$ cat src/rtl/sipo_frame_ctrl_pkg.sv
// Shared definitions for the SIPO frame controller: FSM state encodings and
// the serial bit order used by the shift register.
package sipo_frame_ctrl_pkg;

  // Controller states; ST_PARITY is only reachable when PARITY_CHECK_EN is defined.
  typedef enum logic [1:0] {
    ST_IDLE   = 2'd0,
    ST_SHIFT  = 2'd1,
    ST_PARITY = 2'd2
  } state_t;

  // Frames arrive LSB first: the first serial bit ends up in q[0].
  localparam bit LSB_FIRST = 1'b1;

endpackage

$ cat src/rtl/sipo_frame_ctrl_shreg.sv
// sipo_shreg: WIDTH-bit serial-in/parallel-out shift register with a shift
// enable and asynchronous active-low reset. Bit order comes from the package.
module sipo_shreg
  import sipo_frame_ctrl_pkg::*;
#(
  parameter int WIDTH = 4
) (
  input  logic             clk,
  input  logic             resetn,
  input  logic             shift_en,
  input  logic             data_in,
  output logic [WIDTH-1:0] q
);

  generate
    if (LSB_FIRST) begin : g_lsb_first
      // Shift right so that the oldest bit settles in q[0] after WIDTH shifts.
      always_ff @(posedge clk or negedge resetn) begin
        if (!resetn)       q <= '0;
        else if (shift_en) q <= {data_in, q[WIDTH-1:1]};
      end
    end else begin : g_msb_first
      // Shift left so that the oldest bit settles in q[WIDTH-1].
      always_ff @(posedge clk or negedge resetn) begin
        if (!resetn)       q <= '0;
        else if (shift_en) q <= {q[WIDTH-2:0], data_in};
      end
    end
  endgenerate

endmodule

$ cat src/rtl/sipo_frame_ctrl.sv
// sipo_frame_ctrl: sequences capture of one WIDTH-bit serial frame after a
// start pulse and presents it on data_out with a valid/ready handshake.
// Optional feature macro: PARITY_CHECK_EN adds a trailing parity bit state
// and the par_err output.
//
// Handshake: a word transfers on any rising edge where valid=1 and ready=1.
// valid stays high until that transfer; ready with valid=0 is ignored. A frame
// completing while valid=1 and ready=0 is dropped and sets the sticky overrun
// flag, which clears on the next transfer that is not also a completion.
module sipo_frame_ctrl
  import sipo_frame_ctrl_pkg::*;
#(
  parameter int WIDTH      = 4,
  parameter int PARITY_ODD = 0
) (
  input  logic             clk,
  input  logic             resetn,
  input  logic             start,
  input  logic             data_in,
  input  logic             ready,
  output logic [WIDTH-1:0] q,
  output logic [WIDTH-1:0] data_out,
  output logic             valid,
  output logic             busy,
  output logic             overrun,
`ifdef PARITY_CHECK_EN
  output logic             par_err,
`endif
  output logic [1:0]       state_dbg
);

  localparam int CW = $clog2(WIDTH) + 1;
  localparam logic [CW-1:0] LAST_CNT = CW'(WIDTH - 1);

  generate
    if (WIDTH < 2 || PARITY_ODD < 0 || PARITY_ODD > 1) begin : g_bad_params
      $error("sipo_frame_ctrl: WIDTH must be >= 2 and PARITY_ODD 0 or 1");
    end
  endgenerate

  state_t          state;
  logic [CW-1:0]   cnt;
  logic            shift_en;
  logic            last_bit;
  logic            complete;
  logic [WIDTH-1:0] word;

  // Bits are sampled on the start edge in IDLE and on every SHIFT edge.
  assign shift_en = ((state == ST_IDLE) && start) || (state == ST_SHIFT);
  assign last_bit = (state == ST_SHIFT) && (cnt == LAST_CNT);
  assign busy     = (state != ST_IDLE);
  assign state_dbg = state;

`ifdef PARITY_CHECK_EN
  logic par_calc;
  // With parity, the word is already complete in q; data_in carries the parity bit.
  assign complete = (state == ST_PARITY);
  assign word     = q;
  assign par_calc = ((^q) ^ data_in) != 1'(PARITY_ODD);
`else
  // Without parity, the completed word is the shift-register value after this edge.
  assign complete = last_bit;
  assign word     = {data_in, q[WIDTH-1:1]};
`endif

  sipo_shreg #(.WIDTH(WIDTH)) u_shreg (
    .clk      (clk),
    .resetn   (resetn),
    .shift_en (shift_en),
    .data_in  (data_in),
    .q        (q)
  );

  // Frame sequencing FSM and bit counter.
  always_ff @(posedge clk or negedge resetn) begin
    if (!resetn) begin
      state <= ST_IDLE;
      cnt   <= '0;
    end else begin
      case (state)
        ST_IDLE: begin
          if (start) begin
            cnt   <= CW'(1);
            state <= ST_SHIFT;
          end
        end
        ST_SHIFT: begin
          if (last_bit) begin
            cnt <= '0;
`ifdef PARITY_CHECK_EN
            state <= ST_PARITY;
`else
            state <= ST_IDLE;
`endif
          end else begin
            cnt <= cnt + CW'(1);
          end
        end
        ST_PARITY: begin
          state <= ST_IDLE;
        end
        default: begin
          state <= ST_IDLE;
          cnt   <= '0;
        end
      endcase
    end
  end

  // Output word, valid/overrun handshake flags.
  always_ff @(posedge clk or negedge resetn) begin
    if (!resetn) begin
      data_out <= '0;
      valid    <= 1'b0;
      overrun  <= 1'b0;
    end else if (complete) begin
      if (!valid || ready) begin
        data_out <= word;
        valid    <= 1'b1;
      end else begin
        overrun  <= 1'b1;
      end
    end else if (valid && ready) begin
      valid   <= 1'b0;
      overrun <= 1'b0;
    end
  end

`ifdef PARITY_CHECK_EN
  // Parity error travels with data_out: loaded with it, cleared on transfer.
  always_ff @(posedge clk or negedge resetn) begin
    if (!resetn) begin
      par_err <= 1'b0;
    end else if (complete) begin
      if (!valid || ready) par_err <= par_calc;
    end else if (valid && ready) begin
      par_err <= 1'b0;
    end
  end
`endif

endmodule

$ cat config.mk
export PLATFORM = ihp-sg13g2
export DESIGN_NAME = sipo_frame_ctrl
export DESIGN_NICKNAME = d
export VERILOG_FILES = /design/src/rtl/sipo_frame_ctrl_pkg.sv /design/src/rtl/sipo_frame_ctrl_shreg.sv /design/src/rtl/sipo_frame_ctrl.sv
export SDC_FILE = /design/constraint.sdc
export NUM_CORES = 1
export LEC_CHECK = 0
export BUFFER_PORTS_ARGS = -buffer_cell sg13g2_buf_2
export CELL_PAD_IN_SITES_DETAIL_PLACEMENT = 2
export CELL_PAD_IN_SITES_GLOBAL_PLACEMENT = 2
export CORE_AREA = 20 20 83 86
export DETAILED_ROUTE_END_ITERATION = 8
export DIE_AREA = 0 0 103 106
export PLACE_DENSITY_LB_ADDON = 0.25
export SYNTH_ARGS = -nofsm -noshare
export SYNTH_HDL_FRONTEND = slang
export SYNTH_SLANG_ARGS = --single-unit
$ cat constraint.sdc
create_clock -name clk -period 2.6 [get_ports clk]
set_input_delay 0 -clock clk [delete_from_list [all_inputs] [get_ports clk]]
set_output_delay 0 -clock clk [all_outputs]
set_load 0.02 [all_outputs]
$ cat ihp-sg13g2_excerpts/config.mk
# Excerpt of ihp-sg13g2/config.mk
# A value set with ?= is a default, which the design's own settings replace.
export DONT_USE_CELLS += \
sg13g2_lgcp_1 \
sg13g2_sighold \
sg13g2_slgcp_1 \
sg13g2_dfrbp_2
export IO_PLACER_V ?= Metal2
export IO_PLACER_H ?= Metal3
export CORE_MARGIN ?= 17.5
export PLACE_DENSITY ?= 0.65
export MIN_ROUTING_LAYER    ?= Metal2
export MAX_ROUTING_LAYER    ?= Metal5
$ cat ihp-sg13g2_excerpts/tech.lef
# Excerpt of ihp-sg13g2/lef/sg13g2_tech.lef
LAYER Metal2
  TYPE ROUTING ;
  DIRECTION VERTICAL ;
  PITCH 0.48 ;
  WIDTH 0.20 ;
END Metal2
LAYER Metal3
  TYPE ROUTING ;
  DIRECTION HORIZONTAL ;
  PITCH 0.42 ;
  WIDTH 0.20 ;
END Metal3
LAYER Metal4
  TYPE ROUTING ;
  DIRECTION VERTICAL ;
  PITCH 0.48 ;
  WIDTH 0.20 ;
END Metal4
LAYER Metal5
  TYPE ROUTING ;
  DIRECTION HORIZONTAL ;
  PITCH 0.42 ;
  WIDTH 0.20 ;
END Metal5
# Excerpt of ihp-sg13g2/lef/sg13g2_stdcell.lef
SITE CoreSite
  CLASS CORE ;
  SIZE 0.48 BY 3.78 ;
END CoreSite
$ cat ihp-sg13g2_excerpts/setRC.tcl
# Excerpt of ihp-sg13g2/setRC.tcl
# Resistance in kohm and capacitance in pF, per um of wire. Final timing uses extracted values instead.
set_layer_rc -layer Metal2 -resistance 2.53519E-03 -capacitance 1.69121E-04
set_layer_rc -layer Metal3 -resistance 1.54329E-03 -capacitance 1.82832E-04
set_layer_rc -layer Metal4 -resistance 6.31424E-04 -capacitance 1.66454E-04
set_layer_rc -layer Metal5 -resistance 6.84051E-04 -capacitance 8.57431E-05
set_wire_rc -signal -resistance 2.07259E-03 -capacitance 1.73072E-04
set_wire_rc -clock -resistance 2.48603E-03 -capacitance 1.44812E-04
$ cat ihp-sg13g2_excerpts/cells.lib
/* Parts of the Liberty data used for synthesis and timing (excerpt, values as in the source).
   Cells: for some kinds of gate, the type with the most total area after synthesis of run 1. Some
   cells of the worst setup path after layout of run 1 are included. Some of that path's arcs have
   their delay table, with only the index points near the path's slews and loads. Of an arc's
   conditions, only those that set its delay on the path are kept. Other cells, attributes and
   tables are omitted. */
/* ihp-sg13g2/lib/sg13g2_stdcell_typ_1p20V_25C.lib */
library (sg13g2_stdcell_typ_1p20V_25C) {
  delay_model : table_lookup;
  capacitive_load_unit (1,pf);
  leakage_power_unit : "1pW";
  time_unit : "1ns";
  voltage_unit : "1V";
  nom_temperature : 25;
  nom_voltage : 1.2;
  operating_conditions (sg13g2_stdcell_typ_1p20V_25C) {
    process : 1;
    temperature : 25;
    voltage : 1.2;
  }
  lu_table_template (TIMING_DELAY_7x7ds1) {
    variable_1 : input_net_transition;
    variable_2 : total_output_net_capacitance;
  }
  cell (sg13g2_a21oi_1) {
    area : 9.072;
    cell_leakage_power : 114.477;
    pin (Y) {
      direction : "output";
      function : "!((A1*A2)+B1)";
      max_capacitance : 0.3;
    }
    pin (A1) {
      direction : "input";
      capacitance : 0.00301392;
    }
    pin (A2) {
      direction : "input";
      capacitance : 0.00304949;
    }
    pin (B1) {
      direction : "input";
      capacitance : 0.00287829;
    }
  }
  cell (sg13g2_dfrbpq_1) {
    area : 48.9888;
    cell_leakage_power : 510.516;
    pin (Q) {
      direction : "output";
      function : "IQ";
      max_capacitance : 0.3;
      timing () {
        related_pin : "CLK";
        timing_sense : non_unate;
        timing_type : rising_edge;
        cell_rise (TIMING_DELAY_7x7ds1) {
          index_1 ("0.0186, 0.0966");
          index_2 ("0.039, 0.0648, 0.108");
          values ( \
            "0.264872, 0.336742, 0.456284", \
            "0.303134, 0.374646, 0.494267" \
          );
        }
      }
    }
    pin (CLK) {
      direction : "input";
      capacitance : 0.00276968;
    }
    pin (D) {
      direction : "input";
      capacitance : 0.00141962;
    }
    pin (RESET_B) {
      direction : "input";
      capacitance : 0.00508666;
    }
    ff (IQ,IQN) {
      clear : "RESET_B'";
      clocked_on : "CLK";
      next_state : "D";
    }
  }
  cell (sg13g2_inv_4) {
    area : 10.8864;
    pin (Y) {
      direction : "output";
      function : "!(A)";
      max_capacitance : 1.2;
      timing () {
        related_pin : "A";
        timing_sense : negative_unate;
        timing_type : combinational;
        cell_fall (TIMING_DELAY_7x7ds1) {
          index_1 ("0.0966, 0.174");
          index_2 ("0.001, 0.0936");
          values ( \
            "0.0319803, 0.117677", \
            "0.0399339, 0.151627" \
          );
        }
      }
    }
    pin (A) {
      direction : "input";
      capacitance : 0.0112211;
    }
  }
  cell (sg13g2_mux2_1) {
    area : 18.144;
    cell_leakage_power : 246.339;
    pin (X) {
      direction : "output";
      function : "(!S*A0)+(S*A1)";
      max_capacitance : 0.3;
      timing () {
        related_pin : "S";
        timing_sense : negative_unate;
        timing_type : combinational;
        when : "(A0 * !A1)";
        cell_fall (TIMING_DELAY_7x7ds1) {
          index_1 ("0.174, 0.3294");
          index_2 ("0.001, 0.0234, 0.039");
          values ( \
            "0.193266, 0.259153, 0.295551", \
            "0.223782, 0.289763, 0.326061" \
          );
        }
      }
    }
    pin (A0) {
      direction : "input";
      capacitance : 0.00278055;
    }
    pin (A1) {
      direction : "input";
      capacitance : 0.00288461;
    }
    pin (S) {
      direction : "input";
      capacitance : 0.00505031;
    }
  }
  cell (sg13g2_nor4_2) {
    area : 21.7728;
    pin (Y) {
      direction : "output";
      function : "!(A+B+C+D)";
      max_capacitance : 0.6;
      timing () {
        related_pin : "A";
        timing_sense : negative_unate;
        timing_type : combinational;
        cell_rise (TIMING_DELAY_7x7ds1) {
          index_1 ("0.0186, 0.0966");
          index_2 ("0.001, 0.0468, 0.078");
          values ( \
            "0.111204, 0.386114, 0.570494", \
            "0.13666, 0.41212, 0.597162" \
          );
        }
      }
    }
    pin (A) {
      direction : "input";
      capacitance : 0.00575888;
    }
    pin (B) {
      direction : "input";
      capacitance : 0.00571716;
    }
    pin (C) {
      direction : "input";
      capacitance : 0.00567206;
    }
    pin (D) {
      direction : "input";
      capacitance : 0.00553397;
    }
  }
}
# --- Cells and area after synthesis of run 1, for the excerpt's cell types ---
synth_cell_usage:
  columns: ["cell", "count", "total_area_um2"]
  rows:
  - ["dfrbpq_1", 14, 685.8]
  - ["mux2_1", 8, 145.2]
  - ["a21oi_1", 4, 36.3]
  - ["nor4_2", 1, 21.8]
  - ["inv_4", 1, 10.9]
  - ["other types (13)", 19, 176.0]
  - ["all cells", 47, 1075.9]

# --- Slew, load and delay along the final worst setup path of run 1 ---
# Loads are pin plus wire capacitance. Wire resistance can move a delay away from a plain table lookup.
layout_launch:
  path_kind: "register to register"
  launch_clk_at_ns: 0.1670
layout_path_arcs:
  columns: ["cell", "arc", "edge_in_out", "wire_delay_in_ns", "input_slew_ns", "load_pF", "cell_delay_ns", "t_out_ns"]
  rows:
  - ["dfrbpq_1", "CLK to Q", "rise to rise", 0.0000, 0.0736, 0.0398, 0.2936, 0.4607]
  - ["inv_4", "A to Y", "rise to fall", 0.0003, 0.1660, 0.0134, 0.0537, 0.5147]
  - ["nor4_2", "A to Y", "fall to rise", 0.0001, 0.0380, 0.0253, 0.2634, 0.7781]
  - ["mux2_1", "S to X", "rise to fall", 0.0003, 0.2622, 0.0021, 0.2139, 0.9923]
layout_path_end:
  t_arrival_ns: 0.9923
  required_ns: 2.6631
  slack_ns: 1.6708

==> results.toml, run 1 <==
[layout]
drive_gt1_frac = 0.354
nets = 72
finish.instance_area_sq_mm = 0.00124
insertedDiodeCount = 0
seqCellArea_sq_um = 686
instances_no_fill = 65
fillers = 264
multi_input_area_sq_um = 347
area_delta_synth_final_pct = 15.3

[routing]
drt_iter0_drc = 14
route.detailed.drc = 0
drt-wirelength-per-cell_um = 29.1
dr_total_vias = 383
vias_per_cell = 5.89
totalWireLength_mm = 1.89
metal2_length_um = 983
firstDrtPassIters = 4
metal4RoutedLength_um = 0
wl_metal3_um = 908
ant_nets = 0

[floorplan]
core-area_sq_mm = 0.00377
fp.dieH_um = 106
nWellTaps = 0
num_io_pins = 18
die_width_um = 103
num_rows = 16
dieArea_sq_mm = 0.0109
initial_utilization = 0.285

[worst_setup_path]
cpLargestDelayFamily = "flip-flops"
r2r-start = "state_dbg[0]"
crit_end = "data_out[2]"
crit_chain = "inv_4, nor4_2, mux2_1"
r2r-end = "data_out[2]"
slowest_delay_ns = 0.29
crit_cells = 3
r2r_slack_ns = 1.67
cpMaxStageDelayCell = "dfrbpq_1"
crit_path_start = "state_dbg[0]"
cp_max_fo = 8
start_kind = "flop"
critPathKind = "reg -> reg"
reg2regPathDepth = 3
arrival_ns = 0.99
required_ns = 2.66
crit_buf_inv = 1
endpoint_kind = "flop"

[hold_path]
worstHoldPathCells = 2
holdCritPathClass = "in -> reg"

[clock_tree]
clk_pin_slew_ns = 0.07
insertion_delay_ns = 0.17
htree_levels = 1
cts_resized = 0
cts_tree = "built"
cts.sinks = 14
ctsHoldBuffers = 0
clockBufferDepth = 2
cts_buffers = 3
post-cts-setup-buffers = 0
cts-root-buf = "buf_2"

[job]
cap_violations = 0

[timing]
drv_fanout = 0
setup_viol = 0
finalClockSkew_ns = 0.00238
finalHoldViolCount = 0
fin_tns_setup_ns = 0
rsz0062_at_grt = "no"
fin_crit_sh = 0.357
relSlewSlack = 0.895
min_period_ns = 0.929
fmaxAchievable_ghz = 1.08
maxSlewViolCount = 0
tightest_slew_ns = 0.262

[synthesis]
yosys.area.top_type = "dfrbpq_1"
syn_nets = 52
postSynthCellCount = 47
ys_seq_elements = 14
synth_area_leaders = "dfrbpq_1, mux2_1, a21oi_1"
netlist.area_leader.share = 0.637
synth.distinct_cells = 18
syn-mean-instance-area_sq_um = 22.9
yosysSeqAreaShare = 0.637
synth_warnings = 1
synth_area_sq_mm = 0.00108

[grt]
overflow = 0
grt_max_degree = 9
track_usage = 0.0264
grt_pass1_wl_mm = 2.95
antenna_found_initial = 0
grt_pass1_vias = 439

[pwr]
finalPower_uw = 754
p_comb_frac = 0.304
pwr-share-seq = 0.611
switching_power_uw = 204
swShare = 0.271
clkPwrFrac = 0.085
max-vdd-ir-drop_uv = 1740
p_leak_nw = 161
power_per_cell_area_mw_per_mm2 = 607
internal-power_uw = 550

[place]
dp.cells = 62
place_area_sq_mm = 0.00121
port_buffers = 16
place.gp.congestion = 0.486
dp_hpwl_mm = 1.51

[run_status]
status = "completed"
flip-flops by register name, indices dropped and copies added (netlist names):
register / cells
data_out: 4
u_shreg.q: 4
cnt: 3
overrun: 1
state_dbg: 1
valid: 1
cell type report:
class | instances | share of cell area
Multi-Input combinational cell | 27 | 0.279
Inverter | 3 | 0.0175
Clock buffer | 3 | 0.0219
Tie cell | 1 | 0.00585
Timing Repair Buffer | 17 | 0.123
Sequential cell | 14 | 0.553
worst min-delay path by stage:
stage,from,end
finish,data_in,u_shreg.q[3]
global route,data_in,data_out[3]
CTS,data_in,data_out[3]
detailed placement,data_in,data_out[3]
global placement,data_in,data_out[3]
floorplan,resetn,cnt[0]
synth_stat cells (all sizes together):
cell    number
nor2         1
a21oi        4
nand2        1
nor2b        3
a21o         1
and2         1
nor3         1
nand3        3
buf          2
nand3b       1
o21ai        1
xnor2        1
tielo        1
inv          3
dfrbpq      14
nor4         1
mux2         8
power by group through the flow:
stage	registers [mW]	clock network, mW	logic [mW]
CTS	0.462	0.0673	0.237
global placement	0.467	0	0.235
detailed placement	0.469	0	0.236
floorplan	0.498	0	0.113
finish	0.460	0.0641	0.229
global route	0.471	0.0731	0.254
routing by layer:
layer | vias up | part of all wire | global-route usage
Metal1 | 206 | - | -
Metal2 | 177 | 0.52 | 0.0634
Metal3 | 0 | 0.48 | 0.0448
Metal4 | 0 | 0 | 0
Metal5 | - | 0 | 0
placed cells by master, fill, tap and decap left out:
cell type | netlist | routed
tielo | 1 | 1
buf_2 | 0 | 19
and2_1 | 1 | 1
mux2_1 | 8 | 8
buf_1 | 2 | 1
nor2b_1 | 3 | 3
nand3_1 | 3 | 3
nor4_2 | 1 | 1
nand2_2 | 1 | 1
o21ai_1 | 1 | 1
dfrbpq_1 | 14 | 14
xnor2_1 | 1 | 1
a21oi_1 | 4 | 4
nand3b_1 | 1 | 1
inv_4 | 1 | 1
a21o_1 | 1 | 1
inv_1 | 2 | 2
nor2_2 | 1 | 1
nor3_1 | 1 | 1
cell families after synthesis:
kind of cell           after synthesis  share of synthesized area
buffers and inverters                5                     0.0337
AO/OA/AOI/OAI                        6                     0.0540
multiplexers                         8                      0.135
XOR/XNOR                             1                     0.0135
flip-flops                          14                      0.637
other                                1                    0.00675
AND/OR/NAND/NOR                     12                      0.120
worst register-to-register path: cells and delay by family, from the launching register on:
kind	cells	stage delay [ns]
simple gates	1	0.26
flops	1	0.29
buf+inv	1	0.05
mux	1	0.21
through the flow:
step                hold slack [ns]  worst slack [ns]   util
finish                       0.0236              1.67  0.329
global route                0.00414              1.60  0.329
CTS                          0.0141              1.65  0.329
detailed placement            0.204              1.66  0.322
global placement              0.204              1.70  0.322
floorplan                    0.0970              1.69      -
(Power assumes the default switching activity.)
==> inputs of run 2 (changes only) <==
==> constraint.sdc (replaced) <==
create_clock -name clk -period 0.8 [get_ports clk]
set_input_delay 0 -clock clk [delete_from_list [all_inputs] [get_ports clk]]
set_output_delay 0 -clock clk [all_outputs]
set_load 0.02 [all_outputs]
==> run 2 against run 1 <==
Effect of this change:
- utilization up 2.7 points
- global-route usage up 0.25 points
- register-to-register slack worse by 1.7 ns
- critical path depth up 1
- hold slack better by 0.0019 ns
==> results.toml, run 2 (synthesis results as in run 1) <==
[worst_setup_path]
crit_buf_inv = 2
cpMaxStageDelayCell = "dfrbpq_2"
cp_max_fo = 5
slowest_delay_ns = 0.23
crit_chain = "inv_4, nor4_2, buf_2, mux2_1"
critPathKind = "reg -> reg"
start_kind = "flop"
required_ns = 0.87
cpLargestDelayFamily = "flip-flops"
crit_path_start = "state_dbg[0]"
endpoint_kind = "flop"
arrival_ns = 0.86
r2r-start = "state_dbg[0]"

[timing]
tightest_slew_ns = 0.186
relSlewSlack = 0.926
fin_crit_sh = 0.991
drv_fanout = 0
setup_viol = 0
rsz0062_at_grt = "yes"
min_period_ns = 0.793
finalHoldViolCount = 0
holdWs_ns = 0.0255
fmaxAchievable_ghz = 1.26
maxSlewViolCount = 0
finalClockSkew_ns = 0.00241

[routing]
vias_per_cell = 5.38
drt_iter0_drc = 14
route.detailed.drc = 0
firstDrtPassIters = 3
ant_nets = 0
drt-wirelength-per-cell_um = 26.7
dr_total_vias = 409
totalWireLength_mm = 2.03

[floorplan]
dieArea_sq_mm = 0.0109
core-area_sq_mm = 0.00377
initial_utilization = 0.285
num_io_pins = 18
num_rows = 16
fp.dieH_um = 106
nWellTaps = 0
die_width_um = 103

[pwr]
max-vdd-ir-drop_uv = 8080
p_leak_nw = 156
finalPower_mw = 2.58
power_per_cell_area_mw_per_mm2 = 1920

[clock_tree]
insertion_delay_ns = 0.17
cts.sinks = 14
clockBufferDepth = 2
cts_buffers = 3
cts-root-buf = "buf_2"
htree_levels = 1
clk_pin_slew_ns = 0.08
cts_tree = "built"

[grt]
grt_pass1_wl_mm = 3.27
grt_max_degree = 9
grt_pass1_vias = 487
track_usage = 0.0289
overflow = 0
antenna_found_initial = 0

[place]
port_buffers = 16
dp.cells = 68
dp_hpwl_mm = 1.65
place.gp.congestion = 0.501

[job]
cap_violations = 0

[layout]
instances_no_fill = 76
layout_common_cells = "buf_2, buf_1, dfrbpq_1"
area_delta_synth_final_pct = 25.0
final_util = 0.356
drive_gt1_frac = 0.395
reg.largest.list = "data_out (4), u_shreg.q (4), cnt (3)"
nets = 82
insertedDiodeCount = 0
final_common_cell = "buf_2"

[run_status]
status = "completed"

[hold_path]
holdCritPathClass = "in -> reg"
min_from = "data_in"
==> run 2: per-layer routing <==
metal	up-vias	wire [um]	global-route usage
Metal1	226	-	-
Metal2	183	1080	0.0726
Metal3	0	943	0.0467
Metal4	0	0	0
Metal5	-	0	0
==> run 2: repair_timing <==
| item | 4_1_cts | 5_1_grt |
|---|---|---|
| setup buffers | 3 | 1 |
| cloned | 0 | 0 |
| setup endpoints to repair | 4 | 8 |
| gates resized for setup | 0 | 1 |
| pin swaps | 1 | 1 |
| hold buffers | 0 | 1 |
| endpoints found under the hold margin | 0 | 1 |
==> run 2: through the flow <==
step / instance area (sq um) / TNS, ns / setup WS (ns)
2_1_floorplan: 1090 / -0.0768 / -0.0193
3_3_place_gp: 1270 / 0 / 0.0213
3_5_place_dp: 1270 / 0 / 0.0120
4_1_cts: 1330 / 0 / 0.00149
5_1_grt: 1340 / -0.119 / -0.0273
6_report: 1340 / 0 / 0.00719
==> run 2: final timing paths <==
path	end	slack, ns	cells past startpoint
worst max-delay path	data_out[3]	0.007	4
worst min-delay path	data_out[3]	0.03	2
worst max register to register	data_out[3]	0.007	4
worst min register to register	cnt[2]	0.31	1
max in group asynchronous	overrun	0.56	2
min in group asynchronous	data_out[1]	0.04	1
==> run 2: layout make-up <==
class / count / area (sq um)
clock buffers: 4 / 34.5
fillers: 260 / 2430
inverters: 3 / 21.8
multi-input cells: 27 / 352
flip-flops and latches: 14 / 693
tie cells: 1 / 7.26
repair buffers: 27 / 236
==> run 2: power by group <==
part           total (mW)  internal [mW]  switching [mW]
sequential           1.48           1.35           0.127
clock               0.226         0.0894           0.137
combinational       0.871          0.437           0.433
==> inputs of run 3 (changes only) <==
--- a/config.mk
+++ b/config.mk
@@ -11,7 +11,7 @@
 export CORE_AREA = 20 20 83 86
 export DETAILED_ROUTE_END_ITERATION = 8
 export DIE_AREA = 0 0 103 106
-export PLACE_DENSITY_LB_ADDON = 0.25
+export PLACE_DENSITY = 0.75
 export SYNTH_ARGS = -nofsm -noshare
 export SYNTH_HDL_FRONTEND = slang
 export SYNTH_SLANG_ARGS = --single-unit
==> run 3 against run 2 <==
Effect of this change:
- the run now ends with negative setup slack unresolved
- non-clock buffer count is the same
- hold slack worse by 0.0041 ns
- clock skew grew 0.0054 ns
==> results.toml, run 3 (synthesis results as in run 1) <==
[routing]
route.detailed.drc = 0
drt-wirelength-per-cell_um = 27.4
firstDrtPassIters = 3
totalWireLength_mm = 2.08
metal2_length_mm = 1.13
ant_nets = 0
dr_total_vias = 429
drt_iter0_drc = 14
vias_per_cell = 5.64
wl_metal3_um = 952
metal4RoutedLength_um = 0

[floorplan]
die_width_um = 103
num_io_pins = 18
dieArea_sq_mm = 0.0109
core-area_sq_mm = 0.00377
initial_utilization = 0.285
fp.dieH_um = 106
num_rows = 16
nWellTaps = 0

[timing]
setup_viol = 3
min_period_ns = 0.809
rsz0062_at_grt = "yes"
relSlewSlack = 0.958
maxSlewViolCount = 0
fin_tns_setup_ns = -0.0272
fmaxAchievable_ghz = 1.24
drv_fanout = 0
tightest_slew_ns = 0.106
holdWs_ns = 0.0214
fin_crit_sh = 1.01
setup_ws_ns = -0.00947
finalClockSkew_ns = 0.00786
finalHoldViolCount = 0

[worst_setup_path]
cpLargestDelayFamily = "flip-flops"
endpoint_kind = "flop"
crit_chain = "nand2_2, nor4_2, buf_2, mux2_1"
slowest_delay_ns = 0.21
crit_buf_inv = 1
cpMaxStageDelayCell = "dfrbpq_2"
required_ns = 0.87
critPathKind = "reg -> reg"
arrival_ns = 0.87
cp_max_fo = 4
start_kind = "flop"

[place]
port_buffers = 16
place_area_sq_mm = 0.00125
place.gp.congestion = 0.494
dp.cells = 65

[grt]
antenna_found_initial = 0
grt_pass1_vias = 476
overflow = 0
track_usage = 0.0280
grt_pass1_wl_mm = 3.12
grt_max_degree = 9

[run_status]
status = "finished, violations left"
violations = "negative setup slack"

[layout]
finish.instance_area_sq_mm = 0.00136
area_delta_synth_final_pct = 26.1
insertedDiodeCount = 0
final_common_cell = "buf_2"
drive_gt1_frac = 0.434
layout_common_cells = "buf_2, dfrbpq_1, mux2_1, buf_1"
instances_no_fill = 76
nets = 82
reg.largest.list = "data_out (4), u_shreg.q (4), cnt (3)"

[hold_path]
holdCritPathClass = "in -> reg"

[clock_tree]
cts.sinks = 14
cts_buffers = 3
ctsHoldBuffers = 0
insertion_delay_ns = 0.18
cts-root-buf = "buf_2"
clockBufferDepth = 2
cts_tree = "built"
htree_levels = 1
clk_pin_slew_ns = 0.08

[job]
cap_violations = 0

[pwr]
power_per_cell_area_mw_per_mm2 = 1940
finalPower_mw = 2.63
max-vdd-ir-drop_uv = 8410
p_leak_nw = 156
## run 3: changes by cell type in the layout (fill, tap and decap cells not counted)
cell / previous run / this run
nor2b_2: 1 / 2
buf_8: 0 / 1
and2_1: 0 / 1
dlygate4sd3_1: 1 / 0
buf_1: 10 / 8
nor2b_1: 2 / 1
buf_2: 20 / 22
and2_2: 1 / 0
## run 3: layer usage
metal | track usage | part of all wire
Metal5 | 0 | 0
Metal3 | 0.0481 | 0.46
Metal2 | 0.0667 | 0.54
Metal4 | 0 | 0
## run 3: final timing paths
path	depth (start not counted)	start	slack, ns	endpoint
min	2	data_in	0.02	data_out[3]
max	4	cnt[0]	-0.009	data_out[2]
max in group asynchronous	2	resetn	0.55	data_out[2]
min in group asynchronous	1	resetn	0.06	overrun
min reg2reg	1	data_out[1]	0.33	data_out[1]
max reg2reg	4	cnt[0]	-0.009	data_out[2]
## run 3: stage by stage
step | utilization | worst slack (ns)
after floorplan | - | -0.0193
after global placement | 0.331 | -0.0176
after detailed placement | 0.331 | -0.0413
after CTS | 0.350 | 0.00168
after global routing | 0.360 | -0.0476
final | 0.360 | -0.00947
## run 3: timing repair
action                     CTS  global route
setup endpoints to repair    4            12
setup buffers                5             2
gates resized for setup      0             2
hold endpoints to repair     0             0
pin swaps                    1             3
## run 3: final cells by class
type / count / area [sq um]
fillers: 255 / 2420
flip-flops and latches: 14 / 693
multi-input cells: 27 / 354
repair buffers: 27 / 247
clock buffers: 4 / 34.5
inverters: 3 / 21.8
tie cells: 1 / 7.26
## run 3: power by group
group / total, mW / switching, mW / internal, mW
clock network: 0.227 / 0.137 / 0.0895
logic: 0.926 / 0.452 / 0.475
registers: 1.48 / 0.124 / 1.35
total: 2.63 / 0.713 / 1.92
